File: config.mk
export PLATFORM = ihp-sg13g2
export DESIGN_NAME = paddle_painter
export DESIGN_NICKNAME = d
export VERILOG_FILES = /design/src/rtl/paddle_pkg.sv /design/src/rtl/btn_sync.sv /design/src/rtl/paddle_painter.sv
export SDC_FILE = /design/constraint.sdc
export NUM_CORES = 1
export LEC_CHECK = 0
export BUFFER_PORTS_ARGS = -buffer_cell sg13g2_buf_4
export CORE_MARGIN = 25
export CORE_UTILIZATION = 45
export CTS_CLUSTER_DIAMETER = 40
export DETAILED_ROUTE_END_ITERATION = 6
export PLACE_DENSITY = 0.72
export SYNTH_ARGS = -nofsm -noshare
export SYNTH_HDL_FRONTEND = slang
export SYNTH_SLANG_ARGS = --single-unit
File: constraint.sdc
create_clock -name clk -period 2.8 [get_ports clk]
set_input_delay 0.56 -clock clk [delete_from_list [all_inputs] [get_ports clk]]
set_output_delay 0.56 -clock clk [all_outputs]
set_load 0.01 [all_outputs]
File: src/rtl/paddle_pkg.sv
// Shared constants and types for the paddle painter.
//   - screen geometry and derived framebuffer size
//   - paddle geometry and start position
//   - RGB111 colour codes
//   - painter FSM state enumeration
package paddle_pkg;

  localparam int unsigned SCR_X     = 160;
  localparam int unsigned SCR_Y     = 128;
  localparam int unsigned FB_SIZE   = SCR_X * SCR_Y;  // 20480

  localparam int unsigned PADDLE_W  = 16;
  localparam int unsigned PADDLE_Y  = 120;
  localparam int unsigned PADDLE_X0 = 72;

  localparam int unsigned ADDR_W    = 15;
  localparam int unsigned POS_W     = 8;
  localparam int unsigned NUM_BTN   = 2;    // [0] = right, [1] = left

  localparam logic [2:0]  COLOR_BG  = 3'b000;
  localparam logic [2:0]  COLOR_PAD = 3'b111;

  typedef enum logic [1:0] {
    CLEAR = 2'd0,
    IDLE  = 2'd1,
    ERASE = 2'd2,
    DRAW  = 2'd3
  } state_e;

endpackage

File: src/rtl/btn_sync.sv
// Two-flop synchronizer for one asynchronous, active-high button.
//   clk     : destination clock
//   rst     : asynchronous active-low reset, clears both stages
//   async_i : raw button level
//   sync_o  : button level in the clk domain, two cycles of latency
module btn_sync (
  input  logic clk,
  input  logic rst,
  input  logic async_i,
  output logic sync_o
);

  logic meta_q;
  logic sync_q;

  always_ff @(posedge clk or negedge rst) begin
    if (!rst) begin
      meta_q <= 1'b0;
      sync_q <= 1'b0;
    end else begin
      meta_q <= async_i;
      sync_q <= meta_q;
    end
  end

  assign sync_o = sync_q;

endmodule

File: src/rtl/paddle_painter.sv
// Paddle painter: clears the framebuffer after reset, draws a horizontal
// paddle, and on each accepted move erases the paddle at its old x and
// redraws it one pixel left or right. One framebuffer write per cycle.
//   clk, rst     : clock, asynchronous active-low reset
//   move_tick    : one-cycle move strobe (clk domain), honoured only in IDLE
//   btn_r, btn_l : asynchronous move requests, synchronized internally
//   mem_px_addr  : write address y*SCREEN_X+x (registered)
//   mem_px_data  : write pixel code (registered)
//   px_wr        : write enable (registered)
//   busy         : high while a write sequence is on the wires
//   pos_x        : current paddle left x
module paddle_painter
  import paddle_pkg::*;
#(
  parameter int unsigned SCREEN_X  = SCR_X,
  parameter int unsigned SCREEN_Y  = SCR_Y,
  parameter int unsigned PAD_W     = PADDLE_W,   // assumed >= 2
  parameter int unsigned PAD_Y     = PADDLE_Y,
  parameter int unsigned START_X   = PADDLE_X0,
  parameter logic [2:0]  BG_COLOR  = COLOR_BG,
  parameter logic [2:0]  PAD_COLOR = COLOR_PAD
) (
  input  logic              clk,
  input  logic              rst,
  input  logic              move_tick,
  input  logic              btn_r,
  input  logic              btn_l,
  output logic [ADDR_W-1:0] mem_px_addr,
  output logic [2:0]        mem_px_data,
  output logic              px_wr,
  output logic              busy,
  output logic [POS_W-1:0]  pos_x
);

  localparam logic [ADDR_W-1:0] FB_LAST  = ADDR_W'(SCREEN_X * SCREEN_Y - 1);
  localparam logic [ADDR_W-1:0] ROW_BASE = ADDR_W'(PAD_Y * SCREEN_X);
  localparam logic [ADDR_W-1:0] PAD_LAST = ADDR_W'(PAD_W - 1);
  localparam logic [POS_W-1:0]  X_MAX    = POS_W'(SCREEN_X - PAD_W);
  localparam logic [POS_W-1:0]  X_START  = POS_W'(START_X);

  // ---------------------------------------------------------------------
  // Button synchronizers
  // ---------------------------------------------------------------------
  logic [NUM_BTN-1:0] btn_async;
  logic [NUM_BTN-1:0] btn_s;

  assign btn_async = {btn_l, btn_r};

  for (genvar gi = 0; gi < NUM_BTN; gi++) begin : g_sync
    btn_sync u_sync (
      .clk     (clk),
      .rst     (rst),
      .async_i (btn_async[gi]),
      .sync_o  (btn_s[gi])
    );
  end

  logic sync_r;
  logic sync_l;
  assign sync_r = btn_s[0];
  assign sync_l = btn_s[1];

  // ---------------------------------------------------------------------
  // State
  // ---------------------------------------------------------------------
  state_e            state_q, state_d;
  logic [ADDR_W-1:0] cnt_q,   cnt_d;    // CLEAR address / paddle pixel index
  logic [POS_W-1:0]  pos_q,   pos_d;
  logic [POS_W-1:0]  nx_q,    nx_d;     // x the paddle moves to after ERASE
  logic              wr_q,    wr_d;
  logic [ADDR_W-1:0] addr_q,  addr_d;
  logic [2:0]        data_q,  data_d;
  logic              busy_q,  busy_d;

  logic [ADDR_W-1:0] pad_base;
  logic [ADDR_W-1:0] pad_addr;
  logic              pad_last;
  logic              go_right;
  logic              go_left;

  assign pad_base = ROW_BASE + ADDR_W'(pos_q);
  assign pad_addr = pad_base + cnt_q;
  assign pad_last = (cnt_q == PAD_LAST);

  // Opposing or absent requests, or a move past an edge, leave IDLE alone.
  assign go_right = move_tick &&  sync_r && !sync_l && (pos_q < X_MAX);
  assign go_left  = move_tick &&  sync_l && !sync_r && (pos_q != '0);

  always_ff @(posedge clk or negedge rst) begin
    if (!rst) begin
      state_q <= CLEAR;
      cnt_q   <= '0;
      pos_q   <= X_START;
      nx_q    <= X_START;
      wr_q    <= 1'b0;
      addr_q  <= '0;
      data_q  <= '0;
      busy_q  <= 1'b1;
    end else begin
      state_q <= state_d;
      cnt_q   <= cnt_d;
      pos_q   <= pos_d;
      nx_q    <= nx_d;
      wr_q    <= wr_d;
      addr_q  <= addr_d;
      data_q  <= data_d;
      busy_q  <= busy_d;
    end
  end

  // Every state emits the write for the current counter value into the
  // output registers, so the write is on the wires one cycle after the edge
  // that produced it. The first erase pixel is emitted by the accepting
  // IDLE edge itself, which makes a move exactly 2*PAD_W back-to-back writes.
  always_comb begin
    state_d = state_q;
    cnt_d   = cnt_q;
    pos_d   = pos_q;
    nx_d    = nx_q;
    wr_d    = 1'b0;
    addr_d  = addr_q;
    data_d  = data_q;

    unique case (state_q)
      CLEAR: begin
        wr_d   = 1'b1;
        addr_d = cnt_q;
        data_d = BG_COLOR;
        if (cnt_q == FB_LAST) begin
          cnt_d   = '0;
          pos_d   = X_START;
          state_d = DRAW;
        end else begin
          cnt_d = cnt_q + ADDR_W'(1);
        end
      end

      IDLE: begin
        if (go_right || go_left) begin
          wr_d    = 1'b1;
          addr_d  = pad_base;
          data_d  = BG_COLOR;
          cnt_d   = ADDR_W'(1);
          nx_d    = go_right ? pos_q + POS_W'(1) : pos_q - POS_W'(1);
          state_d = ERASE;
        end
      end

      ERASE: begin
        wr_d   = 1'b1;
        addr_d = pad_addr;
        data_d = BG_COLOR;
        if (pad_last) begin
          cnt_d   = '0;
          pos_d   = nx_q;   // DRAW then addresses from the new x
          state_d = DRAW;
        end else begin
          cnt_d = cnt_q + ADDR_W'(1);
        end
      end

      DRAW: begin
        wr_d   = 1'b1;
        addr_d = pad_addr;
        data_d = PAD_COLOR;
        if (pad_last) begin
          cnt_d   = '0;
          state_d = IDLE;
        end else begin
          cnt_d = cnt_q + ADDR_W'(1);
        end
      end

      default: begin
        cnt_d   = '0;
        state_d = CLEAR;
      end
    endcase

    // Keep busy up until the final write of a sequence has left the wires.
    busy_d = wr_d || (state_d != IDLE);
  end

  assign mem_px_addr = addr_q;
  assign mem_px_data = data_q;
  assign px_wr       = wr_q;
  assign busy        = busy_q;
  assign pos_x       = pos_q;

endmodule

## Word-level counts from Yosys, hierarchy flattened

Index checks and enable logic that the tools add are counted.

| cells by class | value |
|---|---|
| add/sub/neg operators | 5 |
| mux-type cells | 19 |
| reductions and logical operators | 18 |
| eq/ne operators | 9 |
| $lt $le $gt $ge | 1 |

Operators by type and width:

| kind | number |
|---|---|
| 15-bit case mux with 3 select lines | 2 |
| 15-bit 2-to-1 mux | 4 |
| 8-bit 2-to-1 mux | 3 |
| 8-bit case mux with 2 select lines | 1 |
| 15-bit by 1-bit adder with 15-bit output, second input constant | 1 |
| 15-bit adder | 1 |
| 15-bit by 8-bit adder with 15-bit output, first input constant | 1 |
| 15-bit equality test, second input constant | 1 |
| 15-bit by 4-bit equality test with 1-bit output, second input constant | 1 |
| 3-bit case mux with 3 select lines | 1 |
| 8-bit by 1-bit adder with 8-bit output, second input constant | 1 |
| 8-bit less-than comparator, second input constant | 1 |
| 2-bit 2-to-1 mux | 4 |
| 2-bit case mux with 4 select lines | 1 |
| 8-bit nonzero test | 1 |
| 8-bit by 1-bit subtractor with 8-bit output, second input constant | 1 |
| 1-bit logical AND | 6 |
| 2-bit != test, second input constant | 3 |
| 2-bit equality test, second input constant | 2 |
| 2-bit OR reduction | 2 |
| 3-bit 2-to-1 mux | 1 |
| 3-bit AND reduction | 1 |
| 3-bit OR reduction | 1 |
| 2-bit by 1-bit equality test with 1-bit output, second input constant | 1 |
| 8 further kinds | 10 |

| word-level totals | value |
|---|---|
| input bits | 5 |
| flip-flop bits (word level) | 57 |

## Longest topological paths before layout

Gate-level depths: netlist of run 1.

| logic depth | value |
|---|---|
| depth in word-level cells | 8 |
| gate-level depth with buffers | 10 |
| depth with buffers taken out | 8 |

## Modules after synthesis

Synthesis of run 1 repeated with hierarchy kept, for this count alone.

| second synthesis, totals | value |
|---|---|
| cells, all modules | 446 |
| area total of the unflattened synthesis | 6,690.9 um2 |

Modules (own cells, without submodules):

| module | cells an instance | seq. area each (um2) | area each (um2) | times used |
|---|---|---|---|---|
| paddle_painter | 442 | 2,498.4 | 6,495.0 | 1 |
| btn_sync | 2 | 98.0 | 98.0 | 2 |

## Worst setup path before layout of run 1

OpenSTA, ideal clock, no wires.

| path | value |
|---|---|
| path type | register to register |
| from | register cnt_q[1] |
| to | register pos_q[0] (netlist: pos_x[0]) |
| setup slack | 1.284 ns |
| buffers on the path | 3 |
| data arrival time | 1.398 ns |
| data required time | 2.682 ns |
| cell stages (with the launch flop) | 11 |
| library setup time | 0.118 ns |
| path through | dfrbpq_1 buf_16 and4_1 buf_8 nand4_1 nor4_2 nand3b_1 a21o_1 buf_4 a22oi_1 inv_1 |

| on the way | value |
|---|---|
| word-level cells in the longest chain between the ends | 3 |
| elaborated cells on any way between the ends | 5 |

RTL lines:

| item | RTL line | RTL |
|---|---|---|
| from (decl) | paddle_painter.sv:67 | `logic [ADDR_W-1:0] cnt_q, cnt_d;` |
| from (signal assigned) | paddle_painter.sv:101 | `cnt_q <= cnt_d;` |
| 15-bit equality test / 15-bit by 4-bit equality test with 1-bit output (equally long branches) | paddle_painter.sv:129, paddle_painter.sv:83 |  |
| 2-bit != test (no line) | n/a |  |
| 3-bit AND reduction (no line) * | n/a |  |
| to (signal assigned) | paddle_painter.sv:102 | `pos_q <= pos_d;` |
| to (decl) | paddle_painter.sv:68 | `logic [POS_W-1:0] pos_q, pos_d;` |

Mark *: on every way between the ends. The rest lies on a longest branch, timed or not.
A chain may end at the register's enable or synchronous reset.

## Worst setup path in the final report of run 1

| path | value |
|---|---|
| from | register pos_q[1] (netlist: pos_x[1]) |
| to | register addr_q[3] (netlist: mem_px_addr[3]) |

| on the way | value |
|---|---|
| word-level cells in the longest chain between the ends | 4 |
| elaborated cells on any way between the ends | 10 |

RTL lines:

| item | RTL line | RTL |
|---|---|---|
| branches (longest 4 deep; another with 15-bit by 8-bit adder with 15-bit output) | n/a |  |
| to (signal assigned) | paddle_painter.sv:105 | `addr_q <= addr_d;` |
| to (decl) | paddle_painter.sv:71 | `logic [ADDR_W-1:0] addr_q, addr_d;` |

Parallel ways; which one is timed is not known. The select of a mux whose other input is x is not followed.

==> impl_metrics.tcl, run 1 <==
set metrics [dict create \
    grt_max_degree 9 \
    synth_top_area_frac 0.426 \
    antennaDiodeCount 0 \
    wl_per_cell_um 26.4 \
    maxUsedRoutingLayer "Metal5" \
    ys.flop_type "dfrbpq_1" \
    maxSlewHeadroom 0.810 \
    ys_seq_area_frac 0.426 \
    dp_hpwl_um 9540 \
    gp_congestion 0.485 \
    clockBufferDepth 2 \
    hold_class "flop to flop" \
    p_leak_uw 0.446 \
    dp_cells 455 \
    ios 33 \
    critPathLaunchType "flop" \
    rsz0062_at_grt "false" \
    critPathBufInv 2 \
    syn_area_per_cell_um2 15.3 \
    cts_setup_buffers 0 \
    numCtsBuffers 9 \
    insertion_delay_ns 0.25 \
    overflow 0 \
    fin_cells 465 \
    finalCritPeriodShare 0.669 \
    rows 30 \
    routed-wl-metal4_um 603 \
    antenna_found_initial 0 \
    hold_buffers 0 \
    slowest_stage "nor2_1" \
    clockRootBuffer "buf_4" \
    drv_fanout 0 \
    syn-cell-area_um2 6330 \
    firstDrtPassIters 4 \
    setup_viol 0 \
    die-area_um2 28400 \
    first_global_vias 3169 \
    fmax_mhz 534 \
    end_kind "flop" \
    yosys_warnings 1 \
    avgViaCountPerCell 6.86 \
    wl_metal2_um 5820 \
    dieHeight_um 169 \
    crit_family "simple AND/OR/NAND/NOR gates" \
    grt_use_total 0.0600 \
    netlist_instances 414 \
    cp_data_required_time_ns 2.92 \
    setup_tns_ns 0 \
    power_density_nw_per_um2 315 \
    max_slew.worst_pin.slew_ns 0.477 \
    initial_core_util 0.473 \
    yosys.area.top_type "dfrbpq_1" \
    ys_seq_elements 55 \
    skew_ns 0.0103 \
    status "complete, no violations" \
    nNetsFinal 471 \
    antenna_left 0 \
    ir_drop_mv 5.34 \
    cts_tree "done" \
    synth_cell_type_count 34 \
    drv_slew 0 \
    maxCapViolCount 0 \
    area_delta_synth_final_pct 5.96 \
    cts_resized 0 \
    vias 3189 \
    cp_max_fo 8 \
    num-fill-cells 797 \
    max_stage_delay_ns 0.37 \
    clkTransAtPathRegs_ns 0.05 \
    critical_path_class "flop to flop" \
    worstPathCellList "buf_1 > or3_1 > or4_1 > a22oi_1 > nor2b_2 > nor2_1 > inv_1 > o21ai_1 > a21oi_1" \
    rrSetupSlack_ns 0.93 \
    die_w_um 169 \
    cts_sinks 55 \
    drive_gt1_frac 0.0968 \
    wirelength_um 12300 \
    mostFrequentLayoutCell "dfrbpq_1" \
    cts_max_level 3 \
    num_tap_cells 0 \
    drt_iter0_markers 197 \
    synth.area.top_cells "dfrbpq_1 (43%), o21ai_1 (7.7%), buf_8 (4.8%), a21oi_1 (4.6%), nand2_1 (4.0%)" \
    crit_arrival_ns 1.99 \
    synthesis.nets 419 \
    hold_viol 0 \
    drc_errors 0 \
    portBuffers 32 \
    most-common-layout-cells "dfrbpq_1 (55), o21ai_1 (54), buf_1 (43), buf_4 (41), nand2_1 (35)" \
    coreArea_um2 13400 \
    min_period_ns 1.87 \
    dr_wl_metal3_um 5800 \
    grt_pass1_wl_um 20000 \
]
==> stage by stage <==
| step | hold WS, ns | utilization | setup WS [ns] | cell area [um^2] | total power [uW] |
|---|---|---|---|---|---|
| 2_1_floorplan | 0.184 | - | 1.28 | 6330 | 1680 |
| 3_3_place_gp | 0.184 | 0.491 | 0.952 | 6570 | 1840 |
| 3_5_place_dp | 0.184 | 0.491 | 0.958 | 6570 | 1840 |
| 4_1_cts | 0.198 | 0.501 | 0.944 | 6710 | 2130 |
| 5_1_grt | 0.204 | 0.501 | 0.742 | 6710 | 2230 |
| 6_report | 0.197 | 0.501 | 0.928 | 6710 | 2120 |
==> final timing paths <==
path	end	depth (start not counted)	from
worst min-delay path	g_sync[1].u_sync.sync_o	0	g_sync[1].u_sync.meta_q
max in group asynchronous	cnt_q[1]	3	rst
worst min register to register	g_sync[1].u_sync.sync_o	0	g_sync[1].u_sync.meta_q
min in group asynchronous	nx_q[3]	1	rst
worst max-delay path	mem_px_addr[3]	9	pos_x[1]
worst max register to register	mem_px_addr[3]	9	pos_x[1]
==> cell usage after synthesis (all sizes together) (10+ instances only) <==
library cell,number
nand2,35
xnor2,10
o21ai,54
a221oi,10
dfrbpq,55
nor2,33
nand3,21
a21oi,32
a22oi,21
buf,34
inv,27
==> kinds of logic (layout without fill, tap and decap cells) <==
group	count (synthesis)	after routing	synth area share
flip-flops	55	55	0.426
XOR/XNOR	15	15	0.0344
AND/OR/NAND/NOR	153	153	0.216
multiplexers	9	9	0.0258
buffers and inverters	61	112	0.108
AO/OA/AOI/OAI	121	121	0.190
==> registers in the layout, summed over array words and instances, names as in the netlist <==
signal and cells:
g_sync.u_sync.meta_q 2, mem_px_data 1, nx_q 8, cnt_q 15, state_q 2, pos_x 8, mem_px_addr 15, px_wr 1
busy 1, g_sync.u_sync.sync_o 2
==> where the power goes <==
group	internal, uW	switching, uW
logic	251	268
registers	1230	79.4
clock network	120	166
==> routing by layer <==
layer,GRT usage,vias up
Metal1,-,1591
Metal2,0.144,1468
Metal3,0.0992,128
Metal4,0.00126,2
Metal5,0.000619,-
==> area by class of cell <==
cell class | count | area (um^2) | share of cell area
clock buffer | 9 | 131 | 0.0195
clock inverter | 1 | 5.44 | 0.000811
inverter | 27 | 149 | 0.0222
multi-input combinational | 298 | 2950 | 0.440
sequential | 55 | 2690 | 0.402
timing repair buffer | 75 | 777 | 0.116
(Power assumes the default switching activity.)
==> run 2, diff against run 1 <==
Settings changed: ABC_AREA set to 1, PLACE_DENSITY 0.72 to 0.75.
Clock period 2.8 ns to 1.5 ns, I/O delays scaled along.
==> impl_metrics.tcl, run 2 <==
set metrics [dict create \
    ys_seq_elements 55 \
    dp_cells 481 \
    grt_use_total 0.0593 \
    hold_viol 0 \
    drv_fanout 0 \
    finalWorstSetupSlack_ns 0.0154 \
    dp_slack_ns -0.0662 \
    wirelength_um 11100 \
    seqCellArea_um2 2710 \
    worstHoldStart "btn_r" \
    status "complete, no violations" \
    drc_errors 0 \
    min_period_ns 1.48 \
    vias 3013 \
    r2r_start "cnt_q[1]" \
    antenna_found_initial 0 \
    area_delta_synth_final_pct 21.7 \
    dp_hpwl_um 8710 \
    dieHeight_um 162 \
    avgViaCountPerCell 5.84 \
    critical_path_class "flop to flop" \
    crit_family "simple AND/OR/NAND/NOR gates" \
    drive_gt1_frac 0.171 \
    max_slew.worst_pin.slew_ns 0.222 \
    worstPathCellList "nand3_1 > nor2_2 > nand3_1 > nand2b_2 > nor4_2 > nand3_1 > buf_2 > nand3b_1 > nand2_1 > nand3_1 > o21ai_1" \
    hold_class "primary input to flop" \
    cts_max_level 3 \
    coreArea_um2 12200 \
    slowest_stage "dfrbpq_2" \
    ys_seq_area_frac 0.479 \
    rows 29 \
    synth_cell_type_count 25 \
    grt_pass1_wl_um 17800 \
    max_stage_delay_ns 0.22 \
    rrSetupSlack_ns 0.02 \
    end_kind "flop" \
    path_common_cell "nand3_1" \
    min_path_cells 1 \
    ir_drop_mv 6.93 \
    synth.area.top_cells "dfrbpq_1 (48%), nand2_1 (12%), nor2_1 (5.2%), o21ai_1 (5.2%), nand3_1 (5.0%)" \
    final_core_util 0.563 \
    pwr-share-comb 0.023 \
    cp_data_required_time_ns 1.62 \
    critPathBufInv 1 \
    post-synth-top-count-cell "nand2_1" \
    skew_ns 0.0102 \
    p_seq_frac 0.751 \
    synth_top_area_frac 0.479 \
    yosys.area.top_type "dfrbpq_1" \
    setup_viol 0 \
    finalCritPeriodShare 0.990 \
    power_density_nw_per_um2 371 \
    yosys_warnings 1 \
    num_tap_cells 0 \
    most-common-layout-cells "nand2_1 (76), buf_1 (68), inv_1 (51), dfrbpq_1 (46), buf_4 (45)" \
    reg2reg_to "cnt_q[14]" \
    netlist_instances 405 \
    ff2ff_path_depth 11 \
    grt_max_degree 9 \
    drt_iter0_markers 273 \
    maxSlewHeadroom 0.911 \
    first_global_vias 2888 \
    num-fill-cells 693 \
    overflow 0 \
    die_w_um 162 \
    hold_path_end "g_sync[0].u_sync.meta_q" \
    wl_per_cell_um 21.6 \
    die-area_um2 26200 \
    syn_area_per_cell_um2 13.9 \
    maxCapViolCount 0 \
    ys.flop_type "dfrbpq_1" \
    gp_congestion 0.481 \
    p_sw_frac 0.138 \
    cts_sinks 55 \
    multi_input_area_um2 2620 \
    clockBufferDepth 2 \
    antenna_left 0 \
    critPathLaunchType "flop" \
    fin_cells 516 \
    insertion_delay_ns 0.24 \
    ios 33 \
    cts_tree "done" \
    firstDrtPassIters 4 \
    p_int_uw 2190 \
    p_leak_uw 0.364 \
    syn-cell-area_um2 5620 \
    drv_slew 0 \
    hold_buffers 0 \
    p_sw_uw 352 \
    clkTransAtPathRegs_ns 0.05 \
    numCtsBuffers 9 \
    initial_core_util 0.462 \
    cp_max_fo 6 \
    fin_hold_ws_ns 0.150 \
    crit_arrival_ns 1.60 \
    clockRootBuffer "buf_4" \
    rsz0062_at_grt "true" \
    mostFrequentLayoutCell "nand2_1" \
    fmax_mhz 674 \
    synth_common_cells "nand2_1 (92), dfrbpq_1 (55), inv_1 (50)" \
    power_uw 2540 \
    nNetsFinal 517 \
    antennaDiodeCount 0 \
    portBuffers 32 \
    synthesis.nets 410 \
    p_clk_frac 0.226 \
]
==> run 2: changes by cell type after synthesis, moves of 7 or more <==
cell / delta
a21oi_1: -8
a22oi_1: -10
and2_1: -7
buf_8: -12
inv_1: +24
mux2_1: -9
nand2_1: +57
nand3_1: +10
nor2_1: +7
o21ai_1: -22
==> run 2: worst register-to-register path: cells and delay by family, from the launching register on <==
kind / cells / stage delay [ns]
DFF: 1 / 0.22
buffers and inverters: 1 / 0.12
AOI/OAI and AO/OA: 1 / 0.05
and+or+nand+nor: 9 / 0.98
==> run 2: cells by family after synthesis <==
family,count (synthesis),synth area share
AND/OR/NAND/NOR,203,0.297
flip-flops,55,0.479
XOR/XNOR,9,0.0232
buffers and inverters,62,0.0668
AO/OA/AOI/OAI,76,0.134
==> run 2: final cells by class <==
class,count,area share
Timing Repair Buffer,108,0.155
Clock buffer,14,0.0244
Inverter,50,0.0398
Multi-Input combinational cell,288,0.384
Sequential cell,55,0.396
Clock inverter,1,0.000796
==> run 2: power by group through the flow <==
stage,Sequential [uW],Combinational (uW),Clock (uW)
6_report,1910,58.0,575
3_3_place_gp,1930,54.4,0
4_1_cts,1910,56.8,594
3_5_place_dp,1930,56.6,0
5_1_grt,1900,64.5,651
2_1_floorplan,1930,20.1,0
==> run 2: metrics by stage <==
step                      instance area (um^2)  TNS (ns)
final                                     6840         0
after global routing                      6840    -0.584
after CTS                                 6600         0
after detailed placement                  6420    -0.188
after global placement                    6420         0
after floorplan                           5630   -0.0358
==> run 2: how the worst max path moves through the flow <==
| stage | slack [ns] | endpoint | cells after the start | start |
|---|---|---|---|---|
| detailed placement | -0.07 | nx_q[6] | 16 | move_tick |
| finish | 0.02 | cnt_q[14] | 11 | cnt_q[1] |
| floorplan | -0.01 | pos_x[0] | 10 | cnt_q[2] |
| global placement | 0.001 | mem_px_addr[3] | 9 | pos_x[2] |
| CTS | 0.005 | pos_x[7] | 10 | cnt_q[0] |
| global route | -0.1 | cnt_q[14] | 11 | cnt_q[1] |
==> run 2: timing repair <==
item,4_1_cts,5_1_grt
endpoints found under the setup margin,4,29
pin swaps,1,16
gates resized for setup,2,27
endpoints found under the hold margin,0,0
setup buffers,0,20
==> run 2: routing by layer <==
layer   wire [um]  track usage  vias to the layer above
Metal5          2            0                        -
Metal2       5900        0.151                     1309
Metal1          -            -                     1604
Metal3       4700       0.0919                       98
Metal4        541      0.00104                        2
==> run 3, diff against run 2 <==
Settings changed: CORE_ASPECT_RATIO set to 0.5, CORE_MARGIN 25 to 24.
==> impl_metrics.tcl, run 3 (synthesis gave the netlist of run 2 again) <==
set metrics [dict create \
    status "complete, no violations" \
    min_path_cells 0 \
    p_clk_frac 0.297 \
    skew_ns 0.00369 \
    cts_max_level 3 \
    rsz0062_at_grt "true" \
    cts_tree "done" \
    cts_sinks 55 \
    clockRootBuffer "buf_8" \
    overflow 0 \
    p_seq_frac 0.683 \
    die_w_um 206 \
    first_global_vias 2867 \
    p_leak_uw 0.354 \
    wirelength_um 10600 \
    antenna_left 0 \
    cp_max_fo 5 \
    num_tap_cells 0 \
    dp_slack_ns -0.00121 \
    ios 33 \
    die-area_um2 26200 \
    critPathLaunch "cnt_q[1]" \
    p_sw_uw 387 \
    p_sw_frac 0.138 \
    grt_max_degree 9 \
    coreArea_um2 11900 \
    cp_data_required_time_ns 1.55 \
    grt_use_metal4 0 \
    ff2ff_path_depth 11 \
    clkTransAtPathRegs_ns 0.03 \
    dp_hpwl_um 8380 \
    cp-endpoint "cnt_q[14]" \
    crit_arrival_ns 1.49 \
    finalCritPeriodShare 0.959 \
    grt_pass1_wl_um 16900 \
    area_delta_synth_final_pct 22.0 \
    critPathLaunchType "flop" \
    antenna_found_initial 0 \
    power_density_nw_per_um2 409 \
    metal2_usage 0.135 \
    most-common-layout-cells "nand2_1 (83), buf_1 (63), inv_1 (51), dfrbpq_1 (50), nor2_1 (39)" \
    hold_buffers 0 \
    firstDrtPassIters 4 \
    finalWorstSetupSlack_ns 0.0620 \
    setup_viol 0 \
    maxCapViolCount 0 \
    drc_errors 0 \
    r2r_start "cnt_q[1]" \
    hold_class "flop to flop" \
    drv_fanout 0 \
    wl_per_cell_um 20.7 \
    drv_slew 0 \
    critical_path_class "flop to flop" \
    antennaDiodeCount 0 \
    grt_use_total 0.0561 \
    insertion_delay_ns 0.18 \
    slowest_stage "dfrbpq_2" \
    worstPathCellList "nand3_1 > nor2_2 > nand3_1 > nand2b_2 > nor4_2 > nand3_1 > buf_2 > nand3b_1 > nand2_1 > nand3_1 > o21ai_1" \
    numCtsBuffers 9 \
    clockBufferDepth 2 \
    top_usage_layer "Metal2" \
    dieHeight_um 127 \
    avgViaCountPerCell 5.69 \
    nNetsFinal 512 \
    setup_tns_ns 0 \
    power_uw 2800 \
    drt_iter0_markers 187 \
    maxSlewHeadroom 0.900 \
    gp_congestion 0.478 \
    path_common_cell "nand3_1" \
    reg2reg_to "cnt_q[14]" \
    rows 20 \
    fin_area_um2 6860 \
    hold_viol 0 \
    vias 2906 \
    max_stage_delay_ns 0.20 \
    portBuffers 32 \
    min_period_ns 1.44 \
    max_slew.worst_pin.slew_ns 0.250 \
    end_kind "flop" \
    drive_gt1_frac 0.145 \
    place_area_um2 6510 \
    pwr-share-comb 0.020 \
    initial_core_util 0.471 \
    fmax_mhz 695 \
    p_int_uw 2420 \
    mostFrequentLayoutCell "nand2_1" \
    rrSetupSlack_ns 0.06 \
    use_metal3 0.0943 \
    ir_drop_mv 2.83 \
]
## run 3: critical path: cells and delay by family (launching register included)
family,cells,cell delay [ns]
simple gates,9,0.93
flops,1,0.20
buf+inv,1,0.13
compound gates,1,0.04
## run 3: power by group through the flow
stage | sequential, uW | clock, uW | combinational (uW)
global route | 1910 | 911 | 63.1
detailed placement | 1930 | 0 | 56.5
global placement | 1930 | 0 | 55.2
CTS | 1920 | 855 | 56.8
floorplan | 1930 | 0 | 20.1
finish | 1920 | 832 | 56.2
## run 3: stage by stage
stage          std cells  utilization  hold slack [ns]
6_report             511        0.574            0.194
5_1_grt              511        0.574            0.180
4_1_cts              505        0.567            0.192
3_5_place_dp         490        0.545            0.187
3_3_place_gp         490        0.545            0.185
2_1_floorplan        405            -            0.184
## run 3: how the worst min path moves through the flow
stage	startpoint	end	slack, ns
finish	g_sync[0].u_sync.meta_q	g_sync[0].u_sync.sync_o	0.19
global route	btn_l	g_sync[1].u_sync.meta_q	0.18
global placement	g_sync[1].u_sync.meta_q	g_sync[1].u_sync.sync_o	0.18
floorplan	g_sync[0].u_sync.meta_q	g_sync[0].u_sync.sync_o	0.18
detailed placement	g_sync[0].u_sync.meta_q	g_sync[0].u_sync.sync_o	0.19
CTS	btn_l	g_sync[1].u_sync.meta_q	0.19
## run 3: cell type report
cell class                      count  area [um^2]
Clock buffer                       14          249
Clock inverter                      1         5.44
Fill cell                         681         5080
Inverter                           50          272
Multi-Input combinational cell    288         2590
Sequential cell                    55         2700
Timing Repair Buffer              103         1040
## run 3: layer usage
metal	share of wire	routed length, um
Metal5	0	0
Metal4	0.020	208
Metal3	0.46	4860
Metal2	0.52	5480
## run 3: what timing repair did
item | 4_1_cts | 5_1_grt
setup buffers | 0 | 6
pin swaps | 0 | 11
resized for setup | 1 | 15
gates cloned | 0 | 0
endpoints found under the setup margin | 2 | 32
endpoints found under the hold margin | 0 | 0
